==> src/rtl/uart_rx_param.sv <==
// uart_rx_param: parametrised UART receiver.
//   rx -> 2-FF synchroniser -> start-bit validation -> mid-bit sampling of
//   DATA_BITS (LSB first) -> optional parity -> STOP_BITS stop checks.
//   Each received word is delivered with a one-cycle valid pulse. The
//   frame_err/parity_err flags are meaningful only while valid is high.
// Optional feature: define UART_RX_PARITY_EN to add the parity bit/check.
//   Without it there is no PARITY state, parity_err is tied low and
//   PARITY_ODD is ignored.
module uart_rx_param #(
    parameter int DATA_BITS    = 8,   // 5..9
    parameter int CLKS_PER_BIT = 16,  // even, >= 4
    parameter int STOP_BITS    = 1,   // 1 or 2
    parameter int PARITY_ODD   = 0    // 1 = odd, 0 = even
) (
    input  logic                 clk,
    input  logic                 rst,
    input  logic                 rx,
    output logic [DATA_BITS-1:0] data_out,
    output logic                 valid,
    output logic                 busy,
    output logic                 frame_err,
    output logic                 parity_err
);

    localparam int CW = $clog2(CLKS_PER_BIT);
    localparam int BW = $clog2(DATA_BITS + 1);

    localparam logic [CW-1:0] BIT_END  = CW'(CLKS_PER_BIT - 1);
    localparam logic [CW-1:0] HALF_END = CW'(CLKS_PER_BIT / 2 - 1);
    localparam logic [BW-1:0] LAST_D   = BW'(DATA_BITS - 1);
    localparam logic [BW-1:0] LAST_S   = BW'(STOP_BITS - 1);

    typedef enum logic [2:0] {
        IDLE   = 3'd0,
        START  = 3'd1,
        DATA   = 3'd2,
`ifdef UART_RX_PARITY_EN
        PARITY = 3'd3,
`endif
        STOP   = 3'd4,
        DONE   = 3'd5
    } state_t;

    state_t               state, state_nxt;
    logic                 rx_meta, rx_s;
    logic [CW-1:0]        cnt;
    logic [BW-1:0]        bidx;
    logic [DATA_BITS-1:0] shreg;
    logic [DATA_BITS-1:0] dout;
    logic                 ferr;
    logic                 armed;
    logic                 bit_tick, half_tick;

`ifdef UART_RX_PARITY_EN
    logic                 par_bit;
`else
    // PARITY_ODD has no meaning without the parity stage.
    logic                 unused_cfg;
    assign unused_cfg = ^PARITY_ODD;
`endif

    assign bit_tick  = (cnt == BIT_END);
    assign half_tick = (cnt == HALF_END);
    assign data_out  = dout;

    // Two-flop synchroniser; resets to the idle-high line level.
    always_ff @(posedge clk) begin
        if (rst) begin
            rx_meta <= 1'b1;
            rx_s    <= 1'b1;
        end else begin
            rx_meta <= rx;
            rx_s    <= rx_meta;
        end
    end

    // State register.
    always_ff @(posedge clk) begin
        if (rst) state <= IDLE;
        else     state <= state_nxt;
    end

    // Next-state logic: all decisions taken on the synchronised line.
    always_comb begin
        state_nxt = state;
        case (state)
            IDLE:   if (armed && !rx_s) state_nxt = START;
            // Half-bit check rejects glitches shorter than half a bit.
            START:  if (half_tick) state_nxt = rx_s ? IDLE : DATA;
            DATA: begin
                if (bit_tick && bidx == LAST_D) begin
`ifdef UART_RX_PARITY_EN
                    state_nxt = PARITY;
`else
                    state_nxt = STOP;
`endif
                end
            end
`ifdef UART_RX_PARITY_EN
            PARITY: if (bit_tick) state_nxt = STOP;
`endif
            STOP:   if (bit_tick && bidx == LAST_S) state_nxt = DONE;
            DONE:   state_nxt = IDLE;
            default: state_nxt = IDLE;
        endcase
    end

    // Datapath: bit timing, shifting, flag capture and the break lockout.
    always_ff @(posedge clk) begin
        if (rst) begin
            cnt   <= '0;
            bidx  <= '0;
            shreg <= '0;
            dout  <= '0;
            ferr  <= 1'b0;
            armed <= 1'b1;
`ifdef UART_RX_PARITY_EN
            par_bit <= 1'b0;
`endif
        end else begin
            case (state)
                IDLE: begin
                    cnt <= '0;
                    // A high line re-arms the receiver after a break.
                    if (rx_s) armed <= 1'b1;
                end
                START: begin
                    if (half_tick) begin
                        cnt  <= '0;
                        bidx <= '0;
                        ferr <= 1'b0;
                    end else begin
                        cnt <= cnt + CW'(1);
                    end
                end
                DATA: begin
                    if (bit_tick) begin
                        cnt   <= '0;
                        // LSB arrives first, so shift in at the top.
                        shreg <= {rx_s, shreg[DATA_BITS-1:1]};
                        bidx  <= (bidx == LAST_D) ? '0 : bidx + BW'(1);
                    end else begin
                        cnt <= cnt + CW'(1);
                    end
                end
`ifdef UART_RX_PARITY_EN
                PARITY: begin
                    if (bit_tick) begin
                        cnt     <= '0;
                        par_bit <= rx_s;
                    end else begin
                        cnt <= cnt + CW'(1);
                    end
                end
`endif
                STOP: begin
                    if (bit_tick) begin
                        cnt  <= '0;
                        bidx <= bidx + BW'(1);
                        if (!rx_s) ferr <= 1'b1;
                        // Publish the word as DONE is entered so data_out
                        // is already current during the valid pulse.
                        if (bidx == LAST_S) dout <= shreg;
                    end else begin
                        cnt <= cnt + CW'(1);
                    end
                end
                DONE: begin
                    // A framing error may be a break: wait for a high line.
                    if (ferr) armed <= 1'b0;
                end
                default: cnt <= '0;
            endcase
        end
    end

    // Outputs: single-cycle pulses in DONE, busy outside IDLE.
    always_comb begin
        valid      = 1'b0;
        frame_err  = 1'b0;
        parity_err = 1'b0;
        busy       = (state != IDLE);
        if (state == DONE) begin
            valid     = 1'b1;
            frame_err = ferr;
`ifdef UART_RX_PARITY_EN
            parity_err = ((^shreg) ^ par_bit) != PARITY_ODD[0];
`endif
        end
    end

endmodule
==> config.mk <==
export PLATFORM = ihp-sg13g2
export DESIGN_NAME = uart_rx_param
export DESIGN_NICKNAME = d
export VERILOG_FILES = /design/src/rtl/uart_rx_param.sv
export SDC_FILE = /design/constraint.sdc
export NUM_CORES = 1
export LEC_CHECK = 0
export BUFFER_PORTS_ARGS = -buffer_cell sg13g2_buf_2
export CAP_MARGIN = 40
export CORE_MARGIN = 17
export CORE_UTILIZATION = 54
export CTS_BUF_LIST = sg13g2_buf_8
export DETAILED_ROUTE_END_ITERATION = 16
export PLACE_DENSITY_LB_ADDON = 0.25
export SYNTH_ARGS = -nofsm -noshare
export SYNTH_HDL_FRONTEND = slang
export SYNTH_SLANG_ARGS = --single-unit
export TNS_END_PERCENT = 5
==> constraint.sdc <==
create_clock -name clk -period 1 [get_ports clk]
set_input_delay 0.15 -clock clk [delete_from_list [all_inputs] [get_ports clk]]
set_output_delay 0.15 -clock clk [all_outputs]
set_load 0.05 [all_outputs]
### Word-level counts from Yosys, hierarchy flattened

Cells that the tools add are included.

| cells by class | value |
|---|---|
| eq/ne operators | 16 |
| reductions and logical operators | 17 |
| add/sub/neg operators | 2 |
| muxes and demuxes | 23 |

Operators with widths:

| kind | count |
|---|---|
| 2-to-1 mux 4 bit | 6 |
| one-hot mux 4 bit (3 select lines) | 2 |
| != test 2 bit, second input constant | 9 |
| 2-to-1 mux 3 bit | 4 |
| one-hot mux 3 bit (4 select lines) | 1 |
| AND reduction 4 bit | 3 |
| adder 4 x 1 -> 4 bit, second input constant | 2 |
| equality test 4 x 3 -> 1 bit, second input constant | 2 |
| 2-to-1 mux 1 bit | 7 |
| equality test 3 bit, second input constant | 2 |
| AND reduction 3 bit | 2 |
| nonzero test 3 bit | 2 |
| equality test 4 bit, second input constant | 1 |
| logical NOT 4 bit | 1 |
| one-hot mux 1 bit (2 select lines) | 2 |
| nonzero test 2 bit | 2 |
| equality test 3 x 1 -> 1 bit, second input constant | 1 |
| equality test 3 x 2 -> 1 bit, second input constant | 1 |
| logical AND 1 bit | 3 |
| logical NOT 3 bit | 1 |
| 2-to-1 mux 2 bit | 1 |
| AND reduction 2 bit | 1 |
| OR reduction 2 bit | 1 |
| logical NOT 1 bit | 1 |

| storage, ports and cells | value |
|---|---|
| bits of input ports | 3 |
| register bits | 31 |
| output and inout port bits | 12 |

### Longest topological paths before layout

Gate-level depths: netlist (run 1).

| logic depth | value |
|---|---|
| depth after elaboration | 4 |
| mapped depth | 7 |
| mapped depth without buffers | 5 |

### Worst setup path before layout (run 1)

Ideal clock, no wire load.

| timing | value |
|---|---|
| path kind | register -> output |
| start | register state[0] |
| end | output frame_err |
| setup slack | -0.126 ns |
| data arrival time | 0.976 ns |
| cell stages (with the launch flop) | 6 |
| required time | 0.850 ns |
| cell sequence | dfrbpq_1 -> buf_16 -> nor2b_1 -> and2_1 -> nand2_1 -> inv_1 |

| on the way | value |
|---|---|
| longest elaborated chain between the ends | 2 |

RTL lines:

| element | line | text |
|---|---|---|
| start, declared | 44 | `state_t state, state_nxt;` |
| start signal, assigned | 80 | `else state <= state_nxt;` |
| equality test 3 bit | 183 | `if (state == DONE) begin` |
| 2-to-1 mux 1 bit | 183 |  |
| end, declared | 21 | `output logic frame_err,` |

No other way between the ends.

### Worst setup path in the final report (run 1)

| timing | value |
|---|---|
| start | register state[2] |
| end | output busy |

| on the way | value |
|---|---|
| longest elaborated chain between the ends | 1 |

RTL lines:

| element | line | text |
|---|---|---|
| nonzero test 3 bit | 182 | `busy = (state != IDLE);` |
| end, declared | 20 | `output logic busy,` |

No other way between the ends.

==> out/qor.txt, run 1 <==
Critical Path End Type - output pin
Synth area leaders - dfrbpq_1, nand2_1, a21oi_1, o21ai_1, nor2_1
Setup-failing EPs final - 0
R2R Setup Slk - 0.03 ns
HP Class - primary input to flip-flop
reg2reg start - bidx[2]$_SDFFE_PP0P_
Netlist Area Pre-Place - 0.00305 mm^2
dpl cell area - 0.00344 mm^2
vias in the first global route - 1,431
worst-margin pin slew - 0.183 ns
flops & latches, synth - 31
first-pass GRT wire length - 8010 um
CTS Sinks - 31
Final Skew - 0.00234 ns
DIE WIDTH - 109 um
DR vias/cell - 5.33
crit start category - flip-flop
initial core utilization - 0.567
drt total wl - 4840 um
final instance area - 0.00375 mm^2
Peak VDD IR - 5.65 mV
floorplan row count - 19
WHS Endpoint - rx_meta$_SDFF_PP1_
critical path startpoint - state[2]$_SDFFE_PP0P_
fraction of layout cells with a size suffix above 1 - 0.194
Setup TNS Final - 0 ns
Slew Viols, Final - 0
nets - 267
Worst Path Required - 0.85 ns
Reg-to-Reg End - data_out[3]$_SDFFE_PP0P_
worst skew pair latency - 0.17 ns
Worst Reg2Reg Path Length in Cells - 5
fin crit share - 0.969
Die ar. - 0.0119 mm^2
CP Class - flip-flop to output pin
mean area per synthesized cell - 15.7 um^2
run status - finished, final reports clean
iteration-0 DRC count of the detailed router - 80
worst setup margin - 0.0313 ns
Placed Instances - 251
Main synth FF type - dfrbpq_1
most common cell in the netlist - nand2_1
Max Root-Sink Buffers - 2
Chip Height - 109 um
slew margin rel. - 0.927
I/O pin count - 15
Worst Path Max Fanout - 5
fin cells - 263
Area Growth Syn to Fin - 22.9%
Avg WL per Cell - 18.4 um
initial antenna violation count - 0
Yosys warning total - 1
cell taking the most area after synthesis - dfrbpq_1
DRT antenna net count - 0
hold_ws - 0.151 ns
TritonCTS Buffers - 9
core area - 0.00538 mm^2
RSZ-0062 raised after global routing - true
drt drc - 0
pre-CTS setup slack - 0.0107 ns
Max Fclk - 1030 MHz
number of port buffers - 13
leakage - 122 nW
Seq/Total Area, Yosys - 0.498
Tap Cells - 0
WHS Path Cells - 2
final hold vios - 0
library cells used by synthesis - 34
top cells by count, synth - nand2_1, dfrbpq_1, a21oi_1, nor2_1, o21ai_1
Max-Cap Viols - 0
total number of vias - 1,403
CTS tree - done
drt first pass iters - 4
Total GRT Usage - 0.0602
gr ovfl total - 0
Synth top area share - 0.498
CTS root buffer - buf_8
Syn Inst Count - 194
Tmin final - 0.969 ns
RD Place Congestion - 0.456
pin count of the biggest net entering global routing - 9
PD cells - 736 mW/mm^2
Worst-path clk slew - 0.03 ns
max-fanout violation count - 0
Max H-tree Level - 3
n_diodes - 0
Critical Path AT - 0.82 ns
worst hold start - rx
post-DP HPWL - 3620 um
## routing by layer
metal | global-route usage | part of all wire | routed length, um | vias up
Metal5 | 0 | 0 | 0 | -
Metal4 | 0.000402 | 0.022 | 107 | 0
Metal3 | 0.0971 | 0.42 | 2060 | 15
Metal2 | 0.150 | 0.55 | 2680 | 607
Metal1 | - | - | - | 781
## per-stage QoR
step | utilization | total power, mW
2_1_floorplan | - | 1.74
3_3_place_gp | 0.639 | 1.76
3_5_place_dp | 0.639 | 1.76
4_1_cts | 0.686 | 2.78
5_1_grt | 0.698 | 2.83
6_report | 0.698 | 2.76
## registers in the layout, summed over array words and instances, names as in the netlist
signal / cells
shreg: 8
ferr: 1
armed: 1
cnt: 4
rx_meta: 1
data_out: 8
rx_s: 1
state: 3
bidx: 4
## cells by family (layout without fill, tap and decap cells)
| family | count (synthesis) | after routing | synth area share |
|---|---|---|---|
| compound gates | 44 | 44 | 0.137 |
| flops | 31 | 31 | 0.498 |
| buf+inv | 17 | 56 | 0.0696 |
| simple gates | 97 | 97 | 0.276 |
| xor+xnor | 3 | 3 | 0.0143 |
| other cells | 2 | 32 | 0.00476 |
## critical path, stage by stage (launching register included)
cell,delay (ns)
dfrbpq_2,0.21
buf_1,0.09
nor3_1,0.12
inv_1,0.08
buf_2,0.15
## worst max-delay path by stage
stage | to | slack (ns)
2_1_floorplan | armed$_SDFFE_PP1P_ | 0.01
3_3_place_gp | data_out[6]$_SDFFE_PP0P_ | 0.03
3_5_place_dp | state[1]$_SDFFE_PP0P_ | 0.01
4_1_cts | bidx[2]$_SDFFE_PP0P_ | 0.009
5_1_grt | bidx[2]$_SDFFE_PP0P_ | -0.05
6_report | busy | 0.03
## area by class of cell
type | count | area [um^2]
fill | 267 | 1630
sequential | 31 | 1520
multi-input combinational | 144 | 1340
timing repair buffer | 42 | 412
tie | 32 | 232
clock buffer | 9 | 212
inverter | 4 | 23.6
clock inverter | 1 | 5.44
## report_power, final
group          internal, mW  total, mW  switching [mW]
combinational        0.0213     0.0672          0.0459
sequential             1.68       1.68         0.00420
clock                 0.661       1.01           0.352
## repair_timing
action,CTS,global route
pin swaps,0,4
setup endpoints to repair,2,25
gates resized for setup,6,11
setup buffers,1,1
hold buffers,0,0
## cell usage in the layout, fill, tap and decap left out, types with 4 or more instances in the layout
master     n
buf_4      4
nor2_1    11
nand2b_1   6
buf_8     12
buf_2     16
inv_1      4
nand2_1   39
tiehi     31
a21oi_1   27
buf_1     19
nand3_1    4
o21ai_1   11
dfrbpq_1  28
nor2b_1    8
No activity file was read; power rests on OpenSTA's default activity.
==> run 2: changes to the inputs <==
CTS_CLUSTER_DIAMETER = 200   (was unset)
PLACE_DENSITY = 0.75   (was unset)
PLACE_DENSITY_LB_ADDON = unset   (was 0.25)
REMOVE_ABC_BUFFERS = 1   (was unset)
==> run 2 against run 1 <==
The flow now finishes with violations (negative setup slack). Via count grew 10%. Setup slack lost 0.036 ns. Clock skew grew 0.00067 ns. First-iteration DRC count increased by 7.5%. Non-clock buffer count increased by 4. Critical path depth rose by 1. Sequential share of layout area down 0.63 points. Global-route usage grew 0.51 points. Final cell count is 1.5% higher. Critical endpoint is now bidx[1]$_SDFFE_PP0P_. Largest power group unchanged. Highest routed layer is now Metal5.
==> out/qor.txt, run 2 (synthesis gave the netlist of run 1 again) <==
Clock power frac - 0.365 (-0.002)
Worst-path clk slew - 0.03 ns (about the same)
Avg WL per Cell - 21.0 um (+14%)
fin crit share - 1.01 (+0.0365)
Worst Path Required - 1.04 ns (+0.19 ns)
R2R Setup Slk - -0.005 ns (-0.04 ns)
Peak VDD IR - 9.07 mV (+61%)
leakage - 118 nW (-3.3%)
slew margin rel. - 0.927 (about the same)
Tap Cells - 0 (unchanged)
first-pass GRT wire length - 8590 um (+7.3%)
Setup-failing EPs final - 1 (+1)
Psw - 401 uW (-0.13%)
Chip Height - 109 um (unchanged)
TritonCTS Buffers - 9 (unchanged)
drt first pass iters - 4 (unchanged)
fill count - 257 (-3.7%)
worst setup margin - -0.00517 ns (-0.0365 ns)
final hold vios - 0 (unchanged)
CTS Sinks - 31 (unchanged)
initial core utilization - 0.567 (unchanged)
Total GRT Usage - 0.0654 (+0.00515)
Critical Path AT - 1.04 ns (+0.22 ns)
post-DP HPWL - 3890 um (+7.5%)
floorplan row count - 19 (unchanged)
hold_ws - 0.148 ns (-0.00317 ns)
CTS tree - done
initial antenna violation count - 0 (unchanged)
PD cells - 719 mW/mm^2 (-2.3%)
HP Class - primary input to flip-flop
Internal Pwr Total - 2.36 mW (+0.11%)
pre-CTS setup slack - -0.00830 ns (-0.0190 ns)
crit start category - flip-flop
run status - finished, violations left
Area Growth Syn to Fin - 25.9%
CP Class - flip-flop to flip-flop
core area - 0.00538 mm^2 (unchanged)
worst-margin pin slew - 0.183 ns (-0.000816 ns)
RD Place Congestion - 0.459 (+0.64%)
gr ovfl total - 0 (unchanged)
max-fanout violation count - 0 (unchanged)
number of port buffers - 13 (unchanged)
most common cell after layout, fill and taps aside - nand2_1
drt drc - 0 (unchanged)
sw frac - 0.145 (-0.000290)
pin count of the biggest net entering global routing - 9 (unchanged)
fraction of layout cells with a size suffix above 1 - 0.247 (+0.0533)
I/O pin count - 15 (unchanged)
Max Root-Sink Buffers - 2 (unchanged)
Max Fclk - 995 MHz (-3.6%)
hold_buf cts - 0 (unchanged)
fin cells - 267 (+1.5%)
Worst Path Max Fanout - 6 (+1)
total number of vias - 1,548 (+10%)
drt total wl - 5610 um (+16%)
DR vias/cell - 5.80 (+8.7%)
Final Util - 0.715 (+0.0169)
commonest cells after routing, fill and taps aside - nand2_1, tiehi, a21oi_1, buf_1, dfrbpq_1
failing checks - negative setup slack
Comb power frac - 0.026 (+0.002)
n_diodes - 0 (unchanged)
Max H-tree Level - 3 (unchanged)
Tmin final - 1.01 ns (+0.0365 ns)
iteration-0 DRC count of the detailed router - 86 (+7.5%)
RSZ-0062 raised after global routing - true
CTS root buffer - buf_8
vias in the first global route - 1,420 (-0.77%)
DRT antenna net count - 0 (unchanged)
Critical Path End Type - flip-flop
Final Skew - 0.00300 ns (+0.000667 ns)
Placed Instances - 246 (-2.0%)
sequential power share - 0.609 (about the same)
worst skew pair latency - 0.17 ns (about the same)
Die ar. - 0.0119 mm^2 (unchanged)
nets - 271 (+1.5%)
DIE WIDTH - 109 um (unchanged)
Max-Cap Viols - 0 (unchanged)
Slew Viols, Final - 0 (unchanged)
==> run 2: changes by cell type in the layout (fill, tap and decap cells not counted) <==
cell / change
dfrbpq_1: -7
buf_1: +4
nor3_2: +1
buf_4: -1
a21oi_1: -4
nor2_1: -2
nor3_1: -1
nand2_1: -1
nor2_2: +2
dfrbpq_2: +7
buf_8: +1
nand2_2: +1
a21oi_2: +4
==> run 2: metrics by stage <==
stage	power, mW	area [um^2]	setup TNS (ns)
6_report	2.76	3840	-0.00517
2_1_floorplan	1.73	3080	-0.820
3_5_place_dp	1.76	3370	-0.00880
5_1_grt	2.85	3840	-0.288
4_1_cts	2.77	3630	-0.0414
3_3_place_gp	1.75	3370	0
==> run 2: power by group through the flow <==
stage	Clock [mW]	Combinational (mW)	Sequential, mW
6_report	1.01	0.0722	1.68
5_1_grt	1.08	0.0804	1.68
4_1_cts	1.02	0.0646	1.68
3_5_place_dp	0	0.0631	1.69
3_3_place_gp	0	0.0617	1.69
2_1_floorplan	0	0.0370	1.69
==> run 2: cell type report <==
class | count | area, um^2 | area share
Clock buffer | 9 | 212 | 0.0552
Clock inverter | 1 | 5.44 | 0.00142
Inverter | 4 | 23.6 | 0.00614
Multi-Input combinational cell | 144 | 1380 | 0.360
Sequential cell | 31 | 1540 | 0.400
Tie cell | 32 | 232 | 0.0604
Timing Repair Buffer | 46 | 450 | 0.117
==> run 2: final timing paths <==
kind / start / endpoint / cells after the start
setup / recovery: state[1]$_SDFFE_PP0P_ / bidx[1]$_SDFFE_PP0P_ / 5
hold / removal: rx / rx_meta$_SDFF_PP1_ / 2
setup reg to reg: state[1]$_SDFFE_PP0P_ / bidx[1]$_SDFFE_PP0P_ / 5
hold reg to reg: rx_meta$_SDFF_PP1_ / rx_s$_SDFF_PP1_ / 1
==> run 2: what timing repair did <==
| item | in CTS | in global routing |
|---|---|---|
| endpoints found under the hold margin | 0 | 0 |
| setup buffers | 1 | 10 |
| endpoints found under the setup margin | 12 | 23 |
| gates resized for setup | 8 | 33 |
| pin swaps | 1 | 8 |
==> run 2: critical path, cell delays in order, from the launching register on <==
cell and delay, ns:
dfrbpq_2 0.23, xor2_1 0.17, nor2b_2 0.15, nand2b_1 0.10, or4_1 0.18, o21ai_1 0.05
==> run 2: metal layers <==
| metal | vias up | share of wire | wire (um) | track usage |
|---|---|---|---|---|
| Metal4 | 2 | 0.059 | 330 | 0 |
| Metal2 | 689 | 0.55 | 3060 | 0.184 |
| Metal3 | 73 | 0.39 | 2200 | 0.0900 |
| Metal5 | - | 0.0023 | 13 | 0 |
| Metal1 | 784 | - | - | - |
==> run 3: changes to the inputs <==
SKIP_CTS_REPAIR_TIMING = 1   (was unset)
==> run 3 against run 2 <==
The run still ends with negative setup slack unresolved. Global-route usage down 0.10 points. Sequential power about the same. Sequential share of layout area down 0.19 points. Setup slack better by 0.0038 ns. Core utilization up 0.34 points. Cell area up 0.47%. Count of clock-buffer cells in the layout unchanged. Hold slack better by 0.0018 ns. Clock power about the same. Via count down 0.26%. Critical path type unchanged.
==> out/qor.txt, run 3 (synthesis gave the netlist of run 1 again) <==
nets - 274 (+1.1%)
Final Skew - 0.00299 ns (-0.0000169 ns)
RSZ-0062 raised after global routing - true
worst setup margin - -0.00137 ns (+0.00379 ns)
iteration-0 DRC count of the detailed router - 127 (+48%)
core area - 0.00538 mm^2 (unchanged)
WHS Path Cells - 2 (unchanged)
Worst Path Required - 1.04 ns (about the same)
worst skew pair latency - 0.17 ns (about the same)
Slew Viols, Final - 0 (unchanged)
Peak VDD IR - 8.51 mV (-6.2%)
DIE WIDTH - 109 um (unchanged)
DRT antenna net count - 0 (unchanged)
fin cells - 270 (+1.1%)
CP Capture Point - state[1]$_SDFFE_PP0P_
floorplan row count - 19 (unchanged)
Worst Path Max Fanout - 5 (-1)
CTS root buffer - buf_8
Worst Reg2Reg Path Length in Cells - 7 (+2)
run status - finished, violations left
CP Class - flip-flop to flip-flop
fill count - 258 (+0.39%)
number of port buffers - 13 (unchanged)
CTS Sinks - 31 (unchanged)
PD cells - 714 mW/mm^2 (-0.68%)
n_diodes - 0 (unchanged)
sequential power share - 0.610 (about the same)
Die ar. - 0.0119 mm^2 (unchanged)
Comb power frac - 0.026 (about the same)
CP max stage cell - dfrbpq_2
Tap Cells - 0 (unchanged)
leakage - 116 nW (-1.2%)
Critical Path End Type - flip-flop
I/O pin count - 15 (unchanged)
worst-margin pin slew - 0.178 ns (-0.00500 ns)
Internal Pwr Total - 2.36 mW (about the same)
total number of vias - 1,544 (-0.26%)
Setup-failing EPs final - 1 (unchanged)
Tmin final - 1.00 ns (-0.00379 ns)
commonest cells after routing, fill and taps aside - nand2_1, tiehi, buf_1
post-DP HPWL - 3890 um (unchanged)
pin count of the biggest net entering global routing - 9 (unchanged)
Critical Path AT - 1.04 ns (about the same)
RD Place Congestion - 0.459 (unchanged)
Reg-to-Reg End - state[1]$_SDFFE_PP0P_
fin crit share - 1.00 (-0.00379)
max-fanout violation count - 0 (unchanged)
Total GRT Usage - 0.0644 (-0.00103)
vias in the first global route - 1,406 (-0.99%)
most common cell after layout, fill and taps aside - nand2_1
gr ovfl total - 0 (unchanged)
first-pass GRT wire length - 8450 um (-1.6%)
Clock power frac - 0.364 (about the same)
initial core utilization - 0.567 (unchanged)
Max-Cap Viols - 0 (unchanged)
Psw - 396 uW (-1.4%)
Avg WL per Cell - 21.0 um (about the same)
critical path startpoint - state[0]$_SDFFE_PP0P_
failing checks - negative setup slack
Max H-tree Level - 3 (unchanged)
Max Root-Sink Buffers - 2 (unchanged)
R2R Setup Slk - -0.001 ns (about the same)
Placed Instances - 246 (unchanged)
initial antenna violation count - 0 (unchanged)
crit-path cells - nor2b_2 > buf_1 > nand2b_2 > buf_1 > a21oi_1 > o21ai_1 > a21oi_2
final hold vios - 0 (unchanged)
drt drc - 0 (unchanged)
DR vias/cell - 5.72 (-1.4%)
TritonCTS Buffers - 9 (unchanged)
drt total wl - 5670 um (+1.0%)
Area Growth Syn to Fin - 26.5%
Chip Height - 109 um (unchanged)
hold_ws - 0.149 ns (+0.00175 ns)
sw frac - 0.144 (-0.00169)
fraction of layout cells with a size suffix above 1 - 0.241 (-0.00645)
pre-CTS setup slack - -0.00830 ns (unchanged)
CTS tree - done
Max Fclk - 999 MHz (+0.38%)
slew margin rel. - 0.929 (+0.00199)
crit start category - flip-flop
crit-path most repeated cell - buf_1
HP Class - primary input to flip-flop
reg2reg start - state[0]$_SDFFE_PP0P_
Worst-path clk slew - 0.03 ns (about the same)
drt first pass iters - 4 (unchanged)
CP peak stage delay - 0.20 ns (-0.03 ns)
[run 3: worst min path at each step]
stage	startpoint	endpoint	slack, ns
after floorplan	rst	bidx[0]$_SDFFE_PP0P_	0.20
after global placement	rx_meta$_SDFF_PP1_	rx_s$_SDFF_PP1_	0.28
after detailed placement	rx_meta$_SDFF_PP1_	rx_s$_SDFF_PP1_	0.28
after CTS	rx	rx_meta$_SDFF_PP1_	0.14
after global routing	rx	rx_meta$_SDFF_PP1_	0.13
final	rx	rx_meta$_SDFF_PP1_	0.15
[run 3: layer usage]
layer / vias up / track usage / routed length [um]
Metal4: 0 / 0 / 339
Metal3: 71 / 0.0897 / 2190
Metal2: 679 / 0.180 / 3140
Metal5: - / 0 / 0
Metal1: 794 / - / -
[run 3: worst max-delay path, delay by kind of cell (launching register included)]
kind,cells,cell delay [ns]
flip-flops,1,0.20
AO/OA/AOI/OAI,3,0.26
buffers and inverters,2,0.20
AND/OR/NAND/NOR,2,0.22
[run 3: per-stage QoR]
stage	total power [mW]	util	setup TNS, ns	cell area, um^2
2_1_floorplan	1.73	-	-0.820	3080
3_3_place_gp	1.75	0.627	0	3370
3_5_place_dp	1.76	0.627	-0.00880	3370
4_1_cts	2.76	0.667	-0.334	3590
5_1_grt	2.85	0.718	-0.339	3860
6_report	2.76	0.718	-0.00137	3860
[run 3: power by group through the flow]
| stage | registers (mW) | clock network, mW | logic (mW) |
|---|---|---|---|
| after floorplan | 1.69 | 0 | 0.0370 |
| after global placement | 1.69 | 0 | 0.0617 |
| after detailed placement | 1.69 | 0 | 0.0631 |
| after CTS | 1.68 | 1.02 | 0.0633 |
| after global routing | 1.68 | 1.08 | 0.0800 |
| final | 1.68 | 1.00 | 0.0726 |
[run 3: cell type report]
type,instances,area [um^2],share of cell area
Timing Repair Buffer,49,470,0.122
Inverter,4,23.6,0.00611
Clock inverter,1,5.44,0.00141
Multi-Input combinational cell,144,1380,0.358
Tie cell,32,232,0.0602
Sequential cell,31,1540,0.398
Clock buffer,9,212,0.0550
